**src/rtl/mem_ctrl_if.sv**
```systemverilog
// Purpose : bundles the ICache port, the load/store port and the byte-wide RAM port of mem_ctrl.
// Latency : no logic; wires only.
// Backpressure : none here; the requesters hold their level requests until served.
// Ports   : slave  = controller side (drives icache_out_en/data, lsb_done/rdata, mem_a/dout/wr)
//           master = requester/RAM side (drives icache_get_en/addr, lsb_*, mem_din)
interface mem_ctrl_if;
   logic        icache_get_en;
   logic [16:0] icache_addr;
   logic        icache_out_en;
   logic [7:0]  icache_data;

   logic        lsb_req_en;
   logic        lsb_we;
   logic [16:0] lsb_addr;
   logic [1:0]  lsb_size;
   logic [31:0] lsb_wdata;
   logic        lsb_done;
   logic [31:0] lsb_rdata;

   logic [16:0] mem_a;
   logic [7:0]  mem_dout;
   logic        mem_wr;
   logic [7:0]  mem_din;

   modport slave (
      input  icache_get_en, icache_addr, lsb_req_en, lsb_we, lsb_addr, lsb_size, lsb_wdata, mem_din,
      output icache_out_en, icache_data, lsb_done, lsb_rdata, mem_a, mem_dout, mem_wr
   );

   modport master (
      output icache_get_en, icache_addr, lsb_req_en, lsb_we, lsb_addr, lsb_size, lsb_wdata, mem_din,
      input  icache_out_en, icache_data, lsb_done, lsb_rdata, mem_a, mem_dout, mem_wr
   );
endinterface

```
**src/rtl/mem_ctrl.sv**
```systemverilog
// Purpose : arbitrates ICache byte fetches and LSB loads/stores onto one byte-wide RAM port.
// Latency : ICache byte returned 1 cycle after its address; load done n+2 cycles, store n+1 cycles after accept.
// Backpressure : level requests are held by the requester; an lsb request wins in IDLE, IFETCH is never preempted.
// Ports   : clk, rst (sync, active high); bus = mem_ctrl_if.slave (ICache, LSB and RAM signals).
module mem_ctrl (
   input  logic       clk,
   input  logic       rst,
   mem_ctrl_if.slave  bus
);

   typedef enum logic [1:0] {IDLE, IFETCH, DREAD, DWRITE} state_t;

   state_t      state;
   logic [2:0]  cnt;        // byte index of the access issued this cycle
   logic [2:0]  nbytes;     // 1, 2 or 4
   logic [16:0] base;
   logic [31:0] wdata;
   logic [31:0] rdata;
   logic        done;
   logic        out_en;
   logic [16:0] a_hold;     // RAM address/data hold their last value while idle
   logic [7:0]  dout_hold;

   logic        lsb_accept;
   logic        ic_issue;
   logic [16:0] cur_addr;
   logic [7:0]  wbyte;
   logic [2:0]  nbytes_in;
   logic [16:0] mem_a;
   logic [7:0]  mem_dout;
   logic        mem_wr;

   // The done cycle itself is IDLE; masking the still-high request there
   // keeps the finished transaction from being accepted a second time.
   assign lsb_accept = (state == IDLE) && bus.lsb_req_en && !done;
   assign ic_issue   = bus.icache_get_en &&
                       (((state == IDLE) && !lsb_accept) || (state == IFETCH));

   // 17-bit add wraps naturally at the top of the address space.
   assign cur_addr   = base + {14'd0, cnt};

   always_comb begin
      case (bus.lsb_size)
         2'd0:    nbytes_in = 3'd1;
         2'd1:    nbytes_in = 3'd2;
         default: nbytes_in = 3'd4;   // size 3 behaves as a word
      endcase
   end

   always_comb begin
      case (cnt[1:0])
         2'd0:    wbyte = wdata[7:0];
         2'd1:    wbyte = wdata[15:8];
         2'd2:    wbyte = wdata[23:16];
         default: wbyte = wdata[31:24];
      endcase
   end

   always_comb begin
      mem_a    = a_hold;
      mem_dout = dout_hold;
      mem_wr   = 1'b0;
      if (ic_issue) begin
         mem_a = bus.icache_addr;
      end else if ((state == DREAD) && (cnt < nbytes)) begin
         mem_a = cur_addr;
      end else if (state == DWRITE) begin
         mem_a    = cur_addr;
         mem_dout = wbyte;
         mem_wr   = !rst;           // write strobe dies the moment reset rises
      end
   end

   always_ff @(posedge clk) begin
      if (rst) begin
         state     <= IDLE;
         cnt       <= 3'd0;
         nbytes    <= 3'd0;
         base      <= 17'd0;
         wdata     <= 32'd0;
         rdata     <= 32'd0;
         done      <= 1'b0;
         out_en    <= 1'b0;
         a_hold    <= 17'd0;
         dout_hold <= 8'd0;
      end else begin
         out_en    <= ic_issue;
         done      <= 1'b0;
         a_hold    <= mem_a;
         dout_hold <= mem_dout;
         case (state)
            IDLE: begin
               if (lsb_accept) begin
                  base   <= bus.lsb_addr;
                  wdata  <= bus.lsb_wdata;
                  nbytes <= nbytes_in;
                  cnt    <= 3'd0;
                  if (bus.lsb_we) begin
                     state <= DWRITE;
                  end else begin
                     state <= DREAD;
                     rdata <= 32'd0;    // unread upper bytes read back as zero
                  end
               end else if (bus.icache_get_en) begin
                  state <= IFETCH;
               end
            end
            IFETCH: begin
               if (!bus.icache_get_en) state <= IDLE;
            end
            DREAD: begin
               // RAM data lags the address by one cycle, so at index cnt the
               // byte for address cnt-1 is on mem_din.
               case (cnt)
                  3'd1:    rdata[7:0]   <= bus.mem_din;
                  3'd2:    rdata[15:8]  <= bus.mem_din;
                  3'd3:    rdata[23:16] <= bus.mem_din;
                  3'd4:    rdata[31:24] <= bus.mem_din;
                  default: ;
               endcase
               if (cnt == nbytes) begin
                  done  <= 1'b1;
                  cnt   <= 3'd0;
                  state <= IDLE;
               end else begin
                  cnt <= cnt + 3'd1;
               end
            end
            DWRITE: begin
               if (cnt == (nbytes - 3'd1)) begin
                  done  <= 1'b1;
                  cnt   <= 3'd0;
                  state <= IDLE;
               end else begin
                  cnt <= cnt + 3'd1;
               end
            end
            default: state <= IDLE;
         endcase
      end
   end

   assign bus.icache_out_en = out_en;
   assign bus.icache_data   = bus.mem_din;
   assign bus.lsb_done      = done;
   assign bus.lsb_rdata     = rdata;
   assign bus.mem_a         = mem_a;
   assign bus.mem_dout      = mem_dout;
   assign bus.mem_wr        = mem_wr;

endmodule

```
**src/flat_wrapper.sv**
```systemverilog
// flat-port wrapper written by rule: the top's interface ports become plain ports
module mem_ctrl_flat 
  (clk, rst, bus_icache_get_en, bus_icache_addr, bus_lsb_req_en, bus_lsb_we, bus_lsb_addr, bus_lsb_size, bus_lsb_wdata, bus_mem_din, bus_icache_out_en, bus_icache_data, bus_lsb_done, bus_lsb_rdata, bus_mem_a, bus_mem_dout, bus_mem_wr);
  mem_ctrl_if bus_i ();
  input  logic clk;
  input  logic rst;
  input wire logic [$bits(bus_i.icache_get_en)-1:0] bus_icache_get_en;
  input wire logic [$bits(bus_i.icache_addr)-1:0] bus_icache_addr;
  input wire logic [$bits(bus_i.lsb_req_en)-1:0] bus_lsb_req_en;
  input wire logic [$bits(bus_i.lsb_we)-1:0] bus_lsb_we;
  input wire logic [$bits(bus_i.lsb_addr)-1:0] bus_lsb_addr;
  input wire logic [$bits(bus_i.lsb_size)-1:0] bus_lsb_size;
  input wire logic [$bits(bus_i.lsb_wdata)-1:0] bus_lsb_wdata;
  input wire logic [$bits(bus_i.mem_din)-1:0] bus_mem_din;
  output wire logic [$bits(bus_i.icache_out_en)-1:0] bus_icache_out_en;
  output wire logic [$bits(bus_i.icache_data)-1:0] bus_icache_data;
  output wire logic [$bits(bus_i.lsb_done)-1:0] bus_lsb_done;
  output wire logic [$bits(bus_i.lsb_rdata)-1:0] bus_lsb_rdata;
  output wire logic [$bits(bus_i.mem_a)-1:0] bus_mem_a;
  output wire logic [$bits(bus_i.mem_dout)-1:0] bus_mem_dout;
  output wire logic [$bits(bus_i.mem_wr)-1:0] bus_mem_wr;
  assign bus_i.icache_get_en = bus_icache_get_en;
  assign bus_i.icache_addr = bus_icache_addr;
  assign bus_i.lsb_req_en = bus_lsb_req_en;
  assign bus_i.lsb_we = bus_lsb_we;
  assign bus_i.lsb_addr = bus_lsb_addr;
  assign bus_i.lsb_size = bus_lsb_size;
  assign bus_i.lsb_wdata = bus_lsb_wdata;
  assign bus_i.mem_din = bus_mem_din;
  assign bus_icache_out_en = bus_i.icache_out_en;
  assign bus_icache_data = bus_i.icache_data;
  assign bus_lsb_done = bus_i.lsb_done;
  assign bus_lsb_rdata = bus_i.lsb_rdata;
  assign bus_mem_a = bus_i.mem_a;
  assign bus_mem_dout = bus_i.mem_dout;
  assign bus_mem_wr = bus_i.mem_wr;
  mem_ctrl u_core (.clk(clk), .rst(rst), .bus(bus_i));
endmodule
```
**config.mk**
```make
export PLATFORM = ihp-sg13g2
export DESIGN_NAME = mem_ctrl_flat
export DESIGN_NICKNAME = d
export VERILOG_FILES = /design/src/rtl/mem_ctrl_if.sv /design/src/rtl/mem_ctrl.sv /design/src/flat_wrapper.sv
export SDC_FILE = /design/constraint.sdc
export NUM_CORES = 1
export LEC_CHECK = 0
export BUFFER_PORTS_ARGS = -buffer_cell sg13g2_buf_2
export CAP_MARGIN = 40
export CORE_ASPECT_RATIO = 0.5
export CORE_MARGIN = 17
export CORE_UTILIZATION = 56
export DETAILED_ROUTE_END_ITERATION = 8
export HOLD_SLACK_MARGIN = 0.02
export PLACE_DENSITY_LB_ADDON = 0.25
export SLEW_MARGIN = 5
export SYNTH_ARGS = -nofsm -noshare
export SYNTH_HDL_FRONTEND = slang
export SYNTH_SLANG_ARGS = --single-unit
```
**constraint.sdc**
```tcl
create_clock -name clk -period 1.5 [get_ports clk]
set_input_delay 0.15 -clock clk [delete_from_list [all_inputs] [get_ports clk]]
set_output_delay 0.15 -clock clk [all_outputs]
set_load 0.1 [all_outputs]
```
Yosys cells after proc, flatten, opt, wreduce, memory -nomap -nowiden
Cells that the tools add are included.
- output and inout bits: 68
- register bits: 116
- bits of input ports: 81
- logic and storage cells: 92
- order comparisons: 1
- reductions and logical operators: 21
- add/subtract/negate cells: 3
- muxes and demuxes: 32
- equal/unequal tests: 22
- operator list (cell ; count):
    2-to-1 mux 32 bit ; 2
    one-hot mux 32 bit (2 select lines) ; 1
    2-to-1 mux 8 bit ; 7
    2-to-1 mux 17 bit ; 3
    one-hot mux 8 bit (3 select lines) ; 1
    AND reduction 4 bit ; 5
    adder 17 x 3 -> 17 bit ; 1
    != test 2 bit (second input constant) ; 8
    2-to-1 mux 2 bit ; 5
    2-to-1 mux 3 bit ; 3
    one-hot mux 3 bit (3 select lines) ; 1
    one-hot mux 2 bit (4 select lines) ; 1
    equality test 2 x 1 -> 1 bit (second input constant) ; 3
    equality test 2 bit (second input constant) ; 3
    equality test 3 x 2 -> 1 bit (second input constant) ; 2
    equality test 3 bit ; 2
    logical NOT 2 bit ; 3
    2-to-1 mux 1 bit ; 6
    one-hot mux 3 bit (2 select lines) ; 1
    logical AND 1 bit ; 5
    AND reduction 2 bit ; 2
    adder 3 x 1 -> 3 bit (second input constant) ; 1
    equality test 3 x 1 -> 1 bit (second input constant) ; 1
    equality test 3 bit (second input constant) ; 1
    other kinds (9) ; 11

Logic depth before layout (Yosys ltp)
Gate-level depths: netlist of run 1.
- word-level depth: 8
- gate-level depth with buffers: 9
- gate-level depth less buffers: 5

Worst setup path before layout of run 1
No wires, ideal clock.
- path type: reg2out
- from: reg u_core.done, in the netlist u_core.bus.lsb_done
- to: out bus_mem_a[12]
- data arrival time: 1.884 ns
- setup slack: -0.534 ns
- stages on the path, launching flop included: 5
- path through: dfrbpq_1 > nor2b_1 > a21oi_2 > nor2_1 > a221oi_1
- longest elaborated chain between the ends: 7
- ends and longest elaborated chain (element ; line ; RTL):
    from (decl) ; mem_ctrl.sv:19 ; logic done;
    from (signal assigned) ; mem_ctrl.sv:82 ; done <= 1'b0;
    from (signal assigned) ; mem_ctrl.sv:88 ; done <= 1'b0;
    from (signal assigned) ; mem_ctrl.sv:122 ; done <= 1'b1;
    logical NOT 1 bit ; mem_ctrl.sv:35 ; assign lsb_accept = (state == IDLE) && bus.lsb_req_en && !done;
    logical AND 1 bit ; mem_ctrl.sv:35 ;
    logical NOT 1 bit ; mem_ctrl.sv:37 ; (((state == IDLE) && !lsb_accept) || (state == IFETCH));
    logical AND 1 bit ; mem_ctrl.sv:37 ;
    logical OR 1 bit ; mem_ctrl.sv:37 ;
    logical AND 1 bit ; mem_ctrl.sv:36 ; assign ic_issue = bus.icache_get_en &&
    2-to-1 mux 17 bit ; mem_ctrl.sv:63 ; if (ic_issue) begin
    to (decl) ; flat_wrapper.sv:19 ; output wire logic [$bits(bus_i.mem_a)-1:0] bus_mem_a;
No other way between the ends.

Worst setup path in the final report of run 1
- from: reg u_core.base[5]
- to: out bus_mem_a[11]
- longest elaborated chain between the ends: 4
- ends and longest elaborated chain (element ; line ; RTL):
    from (decl) ; mem_ctrl.sv:16 ; logic [16:0] base;
    from (signal assigned) ; mem_ctrl.sv:94 ; base <= bus.lsb_addr;
    adder 17 x 3 -> 17 bit (*) ; mem_ctrl.sv:40 ; assign cur_addr = base + {14'd0, cnt};
    2-to-1 mux 17 bit ; mem_ctrl.sv:67 ; end else if (state == DWRITE) begin
    2-to-1 mux 17 bit (*) ; mem_ctrl.sv:65 ; end else if ((state == DREAD) && (cnt < nbytes)) begin
    2-to-1 mux 17 bit (*) ; mem_ctrl.sv:63 ;
Every way passes the cells marked *; elsewhere a longest branch is shown, timed or not.

==> flow_summary_export.csv, run 1 <==
group,metric,value,unit
yosys,syn-cell-area,11400,sq um
clock_tree,cts.sink_count,116,
grt,grt_start_max_net_pins,17,
clock_tree,numCtsBuffers,49,
timing,final.period_utilization,1.35,
timing,setup_slack,-0.529,ns
timing,timing.final.hold_violations,0,
clock_tree,tritoncts,"built",
yosys,synthCells,691,
critical_path,worst_ep_arrival_time,1.88,ns
timing,timing.fmax,0.493,GHz
power,finalPower,11000,uW
critical_path,worstPathRequired,1.35,ns
critical_path,timing.rr.end,"u_core.a_hold[14]",
timing,rsz_0062_raised_after_global_routing,"true",
finish,final_design_area_no_fill,18000,sq um
power,intPower,8470,uW
die,core_area,19800,sq um
run,max_cap_viol_count,0,
hold_path,hold_end,"u_core.state[0]",
timing,slew_violations,0,
timing,drv_fanout,1,
yosys,synth.avg_cell_area,16.6,sq um
yosys,ys_seq_area_frac,0.496,
finish,mostFrequentLayoutCell,"buf_2",
routing,detail_route.drc_violations,0,
routing,drtAntennaViolNets,0,
clock_tree,skew_pair_late_insertion_delay,0.37,ns
power,power.switching,2520,uW
clock_tree,clockBufferDepth,3,
critical_path,criticalPathCategory,"register to primary output",
power,vdd.ir_drop.worst,0.0111,V
critical_path,critPathMostFrequentCell,"buf_8",
grt,grt_util_all_layers,0.140,
finish,antenna-diode-count,0,
die,die_width,236,um
finish,final_nets,1237,
die,dieHeight,135,um
routing,drt-wirelength-per-cell,29.8,um
die,io-pin-count,149,
grt,grt.overflow.total,0,
yosys,synth.ff_latch_count,116,
power,clkPwrFrac,0.413,
routing,detail_route.iter0.violations,684,
grt,number_of_global_route_vias_before_repair,7053,
critical_path,timing.critical_path.from_type,"register",
clock_tree,cts-htree-levels,5,
critical_path,r2r_cells,11,
critical_path,path_cells,"and4_1 > nand3_1 > buf_1 > buf_2 > buf_8 > buf_8 > nor4_2 > xnor2_1 > o21ai_1 > buf_16",
place,dpl-instance-area,14500,sq um
critical_path,r2r_start,"u_core.base[5]",
routing,viasPerCell,6.05,
grt,grtUsagemetal4,0.0186,
critical_path,max_stage_delay,0.22,ns
critical_path,worst_path_dominant_cell_family,"buffers and inverters",
finish,drive_gt1_frac,0.260,
timing,period_needed,2.03,ns
timing,clock_skew,0.00803,ns
finish,area_taken_by_multi_input_logic_gates,5210,sq um
routing,wirelength_metal2,18.1,mm
hold_path,hp-start,"bus_lsb_we",
clock_tree,worst_setup_hold_path_clk_slew,0.03,ns
power,power.share.switching,0.230,
timing,hold-worst-slack,0.0665,ns
yosys,synth_cell_types,34,
routing,metal4RoutedLength,3.37,mm
routing,num_vias,7064,
status,violations_in_the_final_reports,"max-fanout violations, negative setup slack",
power,leakage_dissipation,0.327,uW
place,post-place-ws,0.0380,ns
routing,final_wirelength,34.8,mm
grt,antenna_found_initial,0,
yosys,postSynth.topFlopCell,"dfrbpq_1",
status,outcome,"finished, violations left",
grt,most_used_layer_global_route,"Metal2",
power,pwr-share-seq,0.411,
timing,relSlewSlack,0.856,
critical_path,crit_slowest_cell,"o21ai_1",
finish,layout.cells.most_common_list,"buf_2 (150), nand2_1 (127), tiehi (116)",
finish,area_growth,57.2,%
die,fp-row-count,26,
grt,grt.metal2_usage,0.377,
critical_path,crit_path_max_fanout,5,
critical_path,worst_setup_path_end_kind,"primary output",
critical_path,worst-path-buf-inv,5,
place,finalWeightedCongestion,0.514,
grt,grtUsagemetal3,0.191,
place,detailedPlacementHpwl,20.2,mm
die,dieArea,31900,sq um
place,buffers_on_ports,148,
routing,firstDrtPassIters,5,
clock_tree,cts_root_buffer,"buf_8",
finish,seq_area,5700,sq um
yosys,synth-warning-count,1,
finish,layout.filler_cells,469,
finish,final_core_utilization,0.908,
critical_path,r2r_setup_slk,-0.06,ns
die,initial_core_util,0.578,
die,tap_cells,0,
power,power.density,611,nW/um^2
hold_path,hold_path.class,"input pin to register",
timing,finalSetupViolCount,20,
grt,grt_first_pass_wirelength,51.1,mm
timing,timing_worst_slew_pin_value,0.362,ns
hold_path,hold-path-cell-count,5,
routing,metal3RoutedLength,13.2,mm
power,comb_power_share,0.175,
[worst max path at each step]
| stage | startpoint | to | slack (ns) | cells after the start |
|---|---|---|---|---|
| after floorplan | u_core.cnt[2] | bus_mem_a[12] | -0.48 | 7 |
| after global placement | u_core.cnt[1] | bus_mem_a[8] | 0.08 | 8 |
| after detailed placement | u_core.cnt[1] | bus_mem_a[8] | 0.04 | 8 |
| after CTS | u_core.cnt[1] | bus_mem_a[8] | -0.27 | 8 |
| after global routing | u_core.base[5] | bus_mem_a[11] | -0.65 | 10 |
| final | u_core.base[5] | bus_mem_a[11] | -0.53 | 10 |
[registers in the layout, summed over array words and instances (netlist names)]
register / count
u_core.a_hold: 17
u_core.bus.lsb_rdata: 32
u_core.state: 2
u_core.cnt: 3
u_core.dout_hold: 8
u_core.base: 17
u_core.bus.icache_out_en: 1
u_core.nbytes: 3
u_core.wdata: 32
u_core.bus.lsb_done: 1
[through the flow]
stage                     std cells  TNS, ns
after global placement          985        0
final                          1167    -6.51
after detailed placement        985        0
after global routing           1167    -8.51
after floorplan                 806    -3.03
after CTS                      1179    -5.27
[cells in the mapped netlist, drive strengths merged (2+ instances only)]
master | count | area, sq um
nand2 | 141 | 1030
dfrbpq | 116 | 5680
a21oi | 85 | 782
buf | 68 | 711
and2 | 42 | 381
o21ai | 38 | 345
mux2 | 30 | 544
nand2b | 23 | 209
nor2 | 19 | 142
a22oi | 18 | 195
nand3 | 15 | 136
xnor2 | 14 | 203
nor2b | 13 | 118
and3 | 10 | 127
nor4 | 10 | 109
inv | 9 | 49.0
mux4 | 8 | 305
nor3 | 8 | 72.6
a221oi | 6 | 87.1
nand4 | 4 | 43.5
xor2 | 4 | 58.1
and4 | 3 | 43.5
a21o | 2 | 25.4
or2 | 2 | 18.1
[power by group through the flow]
stage / logic, uW / registers [uW] / clock network (uW)
3_3_place_gp: 1610 / 4530 / 0
4_1_cts: 1810 / 4510 / 4500
5_1_grt: 2030 / 4530 / 4730
6_report: 1930 / 4520 / 4550
3_5_place_dp: 1630 / 4540 / 0
2_1_floorplan: 951 / 4610 / 0
[worst register-to-register path: stages (launching register included)]
cell,delay (ns)
dfrbpq_1,0.19
and4_1,0.18
nand3_1,0.10
buf_1,0.09
buf_2,0.08
buf_8,0.08
nor4_2,0.14
xnor2_1,0.14
buf_1,0.09
buf_2,0.08
buf_8,0.07
a221oi_1,0.15
[timing repair]
action                     CTS  global route
hold endpoints to repair    55             0
setup buffers               79            32
setup endpoints to repair   25            46
hold buffers                54             0
gates cloned                 0             0
gates resized for setup     59            43
pin swaps                   36            47
[final cells by class]
class                           instances  area share
Tie cell                              116      0.0468
Sequential cell                       116       0.317
Inverter                                9     0.00272
Multi-Input combinational cell        497       0.290
Timing Repair Buffer                  367       0.257
Clock inverter                         12     0.00363
Clock buffer                           50      0.0840
[logic make-up after synthesis]
kind of cell    after synthesis  share of synthesized area
simple gates                292                      0.214
flops                       116                      0.496
other cells                   1                   0.000634
buf+inv                      77                     0.0664
mux                          38                     0.0742
compound gates              149                      0.125
xor+xnor                     18                     0.0228
[per-layer routing]
metal / vias to the layer above / share of wire
Metal1: 3278 / -
Metal2: 3313 / 0.52
Metal4: 12 / 0.097
Metal3: 461 / 0.38
Metal5: - / 0.0021
Power figures use the tool's default switching activity.
==> inputs of run 2 (changes only) <==
--- a/config.mk
+++ b/config.mk
@@ -14,3 +14,3 @@
 export HOLD_SLACK_MARGIN = 0.02
-export PLACE_DENSITY_LB_ADDON = 0.25
+export PLACE_DENSITY = 0.87
 export SLEW_MARGIN = 5
==> constraint.sdc (replaced) <==
create_clock -name clk -period 1.5 [get_ports clk]
set_input_delay 0.45 -clock clk [delete_from_list [all_inputs] [get_ports clk]]
set_output_delay 0.45 -clock clk [all_outputs]
set_load 0.1 [all_outputs]
==> run 2 against run 1 <==
Net effect:
- the run still ends with max-fanout violations, negative setup slack unresolved
- sequential power barely moved
- worst setup slack got worse by 0.41 ns
- register-to-register slack got worse by 0.88 ns
- largest cell class unchanged
- critical path type is now register to register
==> flow_summary_export.csv, run 2 (synthesis results as in run 1) <==
group,metric,value,unit
status,outcome,"finished, violations left",
status,violations_in_the_final_reports,"max-fanout violations, negative setup slack",
place,buffers_on_ports,148,
die,initial_core_util,0.578,
finish,area_growth,52.9,%
timing,clock_skew,0.0104,ns
clock_tree,cts_root_buffer,"buf_8",
clock_tree,clockBufferDepth,3,
die,io-pin-count,149,
die,fp-row-count,26,
power,leakage_dissipation,0.348,uW
routing,drt-wirelength-per-cell,35.1,um
timing,hold-worst-slack,0.256,ns
timing,timing.final.hold_violations,0,
grt,grt.overflow.total,0,
critical_path,critPathMostFrequentCell,"buf_1",
finish,final_core_utilization,0.883,
timing,finalSetupViolCount,40,
routing,metal3RoutedLength,15.4,mm
grt,grt_start_max_net_pins,17,
timing,relSlewSlack,0.873,
clock_tree,tritoncts,"built",
clock_tree,worst_setup_hold_path_clk_slew,0.03,ns
clock_tree,skew_pair_late_insertion_delay,0.37,ns
die,dieArea,31900,sq um
grt,antenna_found_initial,0,
clock_tree,cts_hold_buffers,0,
routing,final_wirelength,40.4,mm
run,max_cap_viol_count,0,
finish,area_taken_by_multi_input_logic_gates,5180,sq um
routing,firstDrtPassIters,5,
finish,layout.filler_cells,509,
timing,final.period_utilization,1.62,
die,core_area,19800,sq um
routing,detail_route.iter0.violations,993,
clock_tree,cts.sink_count,116,
finish,drive_gt1_frac,0.257,
die,tap_cells,0,
finish,final_nets,1221,
routing,viasPerCell,6.66,
routing,wirelength_metal2,18.3,mm
grt,grt_util_all_layers,0.157,
timing,slew_violations,0,
timing,timing.fmax,0.411,GHz
routing,metal4RoutedLength,6.56,mm
critical_path,crit_slowest_cell,"a221oi_1",
finish,seq_area,5690,sq um
die,dieHeight,135,um
critical_path,path_cells,"or2_1 > a221oi_1 > buf_8 > buf_4 > nor4_1 > o21ai_1 > buf_1 > buf_1 > buf_1 > buf_1 > buf_1 > buf_1 > buf_1 > buf_1 > buf_1 > buf_1 > buf_1 > buf_1 > buf_1 > buf_1 > a21oi_2",
die,die_width,236,um
timing,period_needed,2.44,ns
timing,setup_slack,-0.935,ns
critical_path,r2r_setup_slk,-0.94,ns
critical_path,worst_setup_path_end_kind,"register",
place,finalWeightedCongestion,0.516,
place,detailedPlacementHpwl,21.7,mm
timing,drv_fanout,1,
routing,drtAntennaViolNets,0,
finish,antenna-diode-count,0,
grt,number_of_global_route_vias_before_repair,7319,
power,power.density,635,nW/um^2
hold_path,hold_path.class,"input pin to register",
routing,num_vias,7668,
timing,rsz_0062_raised_after_global_routing,"true",
finish,mostFrequentLayoutCell,"buf_1",
critical_path,worst_ep_arrival_time,2.68,ns
clock_tree,cts-htree-levels,5,
critical_path,crit_path_max_fanout,7,
timing,timing_worst_slew_pin_value,0.319,ns
critical_path,criticalPathCategory,"register to register",
routing,detail_route.drc_violations,0,
clock_tree,numCtsBuffers,49,
critical_path,max_stage_delay,0.30,ns
finish,layout.cells.most_common_list,"buf_1 (154), buf_2 (150), nand2_1 (130)",
grt,grt_first_pass_wirelength,55.8,mm
critical_path,timing.critical_path.from_type,"register",
critical_path,worstPathRequired,1.75,ns
power,vdd.ir_drop.worst,0.0134,V
run 2: cell count changes in the layout (fill, tap and decap cells not counted), moves of 3 or more:
cell / delta
buf_8: -14
mux2_1: -4
dlygate4sd3_1: -54
nor4_1: +5
buf_16: +10
buf_1: +44
nor4_2: -5
mux2_2: +4
nand2_2: -3
nand2_1: +3
run 2: repair_timing:
item	in CTS	in global routing
setup endpoints to repair	26	96
endpoints found under the hold margin	0	0
pin swaps	20	25
gates resized for setup	12	29
setup buffers	20	22
run 2: final timing paths:
kind / start / endpoint / depth (start not counted)
worst max-delay path: u_core.base[1] / u_core.a_hold[5] / 21
worst min-delay path: bus_lsb_wdata[5] / u_core.wdata[5] / 3
worst max register to register: u_core.base[1] / u_core.a_hold[5] / 21
worst min register to register: u_core.wdata[5] / u_core.wdata[5] / 2
run 2: layout make-up:
cell class	count	area share
Clock buffer	51	0.0868
Clock inverter	12	0.00373
Inverter	9	0.00280
Multi-Input combinational cell	497	0.296
Sequential cell	116	0.325
Tie cell	116	0.0481
Timing Repair Buffer	351	0.238
run 2: per-stage QoR:
stage	area (sq um)	setup TNS [ns]	cells	total power (uW)	worst slack (ns)
after floorplan	12500	-7.32	806	5570	-0.778
after global placement	15400	-6.25	1048	6230	-0.284
after detailed placement	15400	-7.09	1048	6280	-0.319
after CTS	17200	-13.61	1131	10800	-0.696
after global routing	17500	-19.56	1152	11300	-0.969
final	17500	-17.58	1152	11100	-0.935
run 2: worst max-delay path: cells and delay by family (launching register included):
kind / cells / cell delay [ns]
AO/OA/AOI/OAI: 3 / 0.53
AND/OR/NAND/NOR: 2 / 0.23
buffers and inverters: 16 / 1.36
flip-flops: 1 / 0.21
run 2: per-layer routing:
| metal | vias up | share of wire | track usage |
|---|---|---|---|
| Metal2 | 3570 | 0.45 | 0.398 |
| Metal5 | - | 0.0041 | 0 |
| Metal1 | 3246 | - | - |
| Metal4 | 46 | 0.16 | 0.0446 |
| Metal3 | 806 | 0.38 | 0.212 |
run 2: power by group:
part | switching, uW | internal, uW | total [uW]
combinational | 1150 | 796 | 1950
clock | 1440 | 3200 | 4630
sequential | 88.6 | 4440 | 4530
total | 2680 | 8430 | 11100
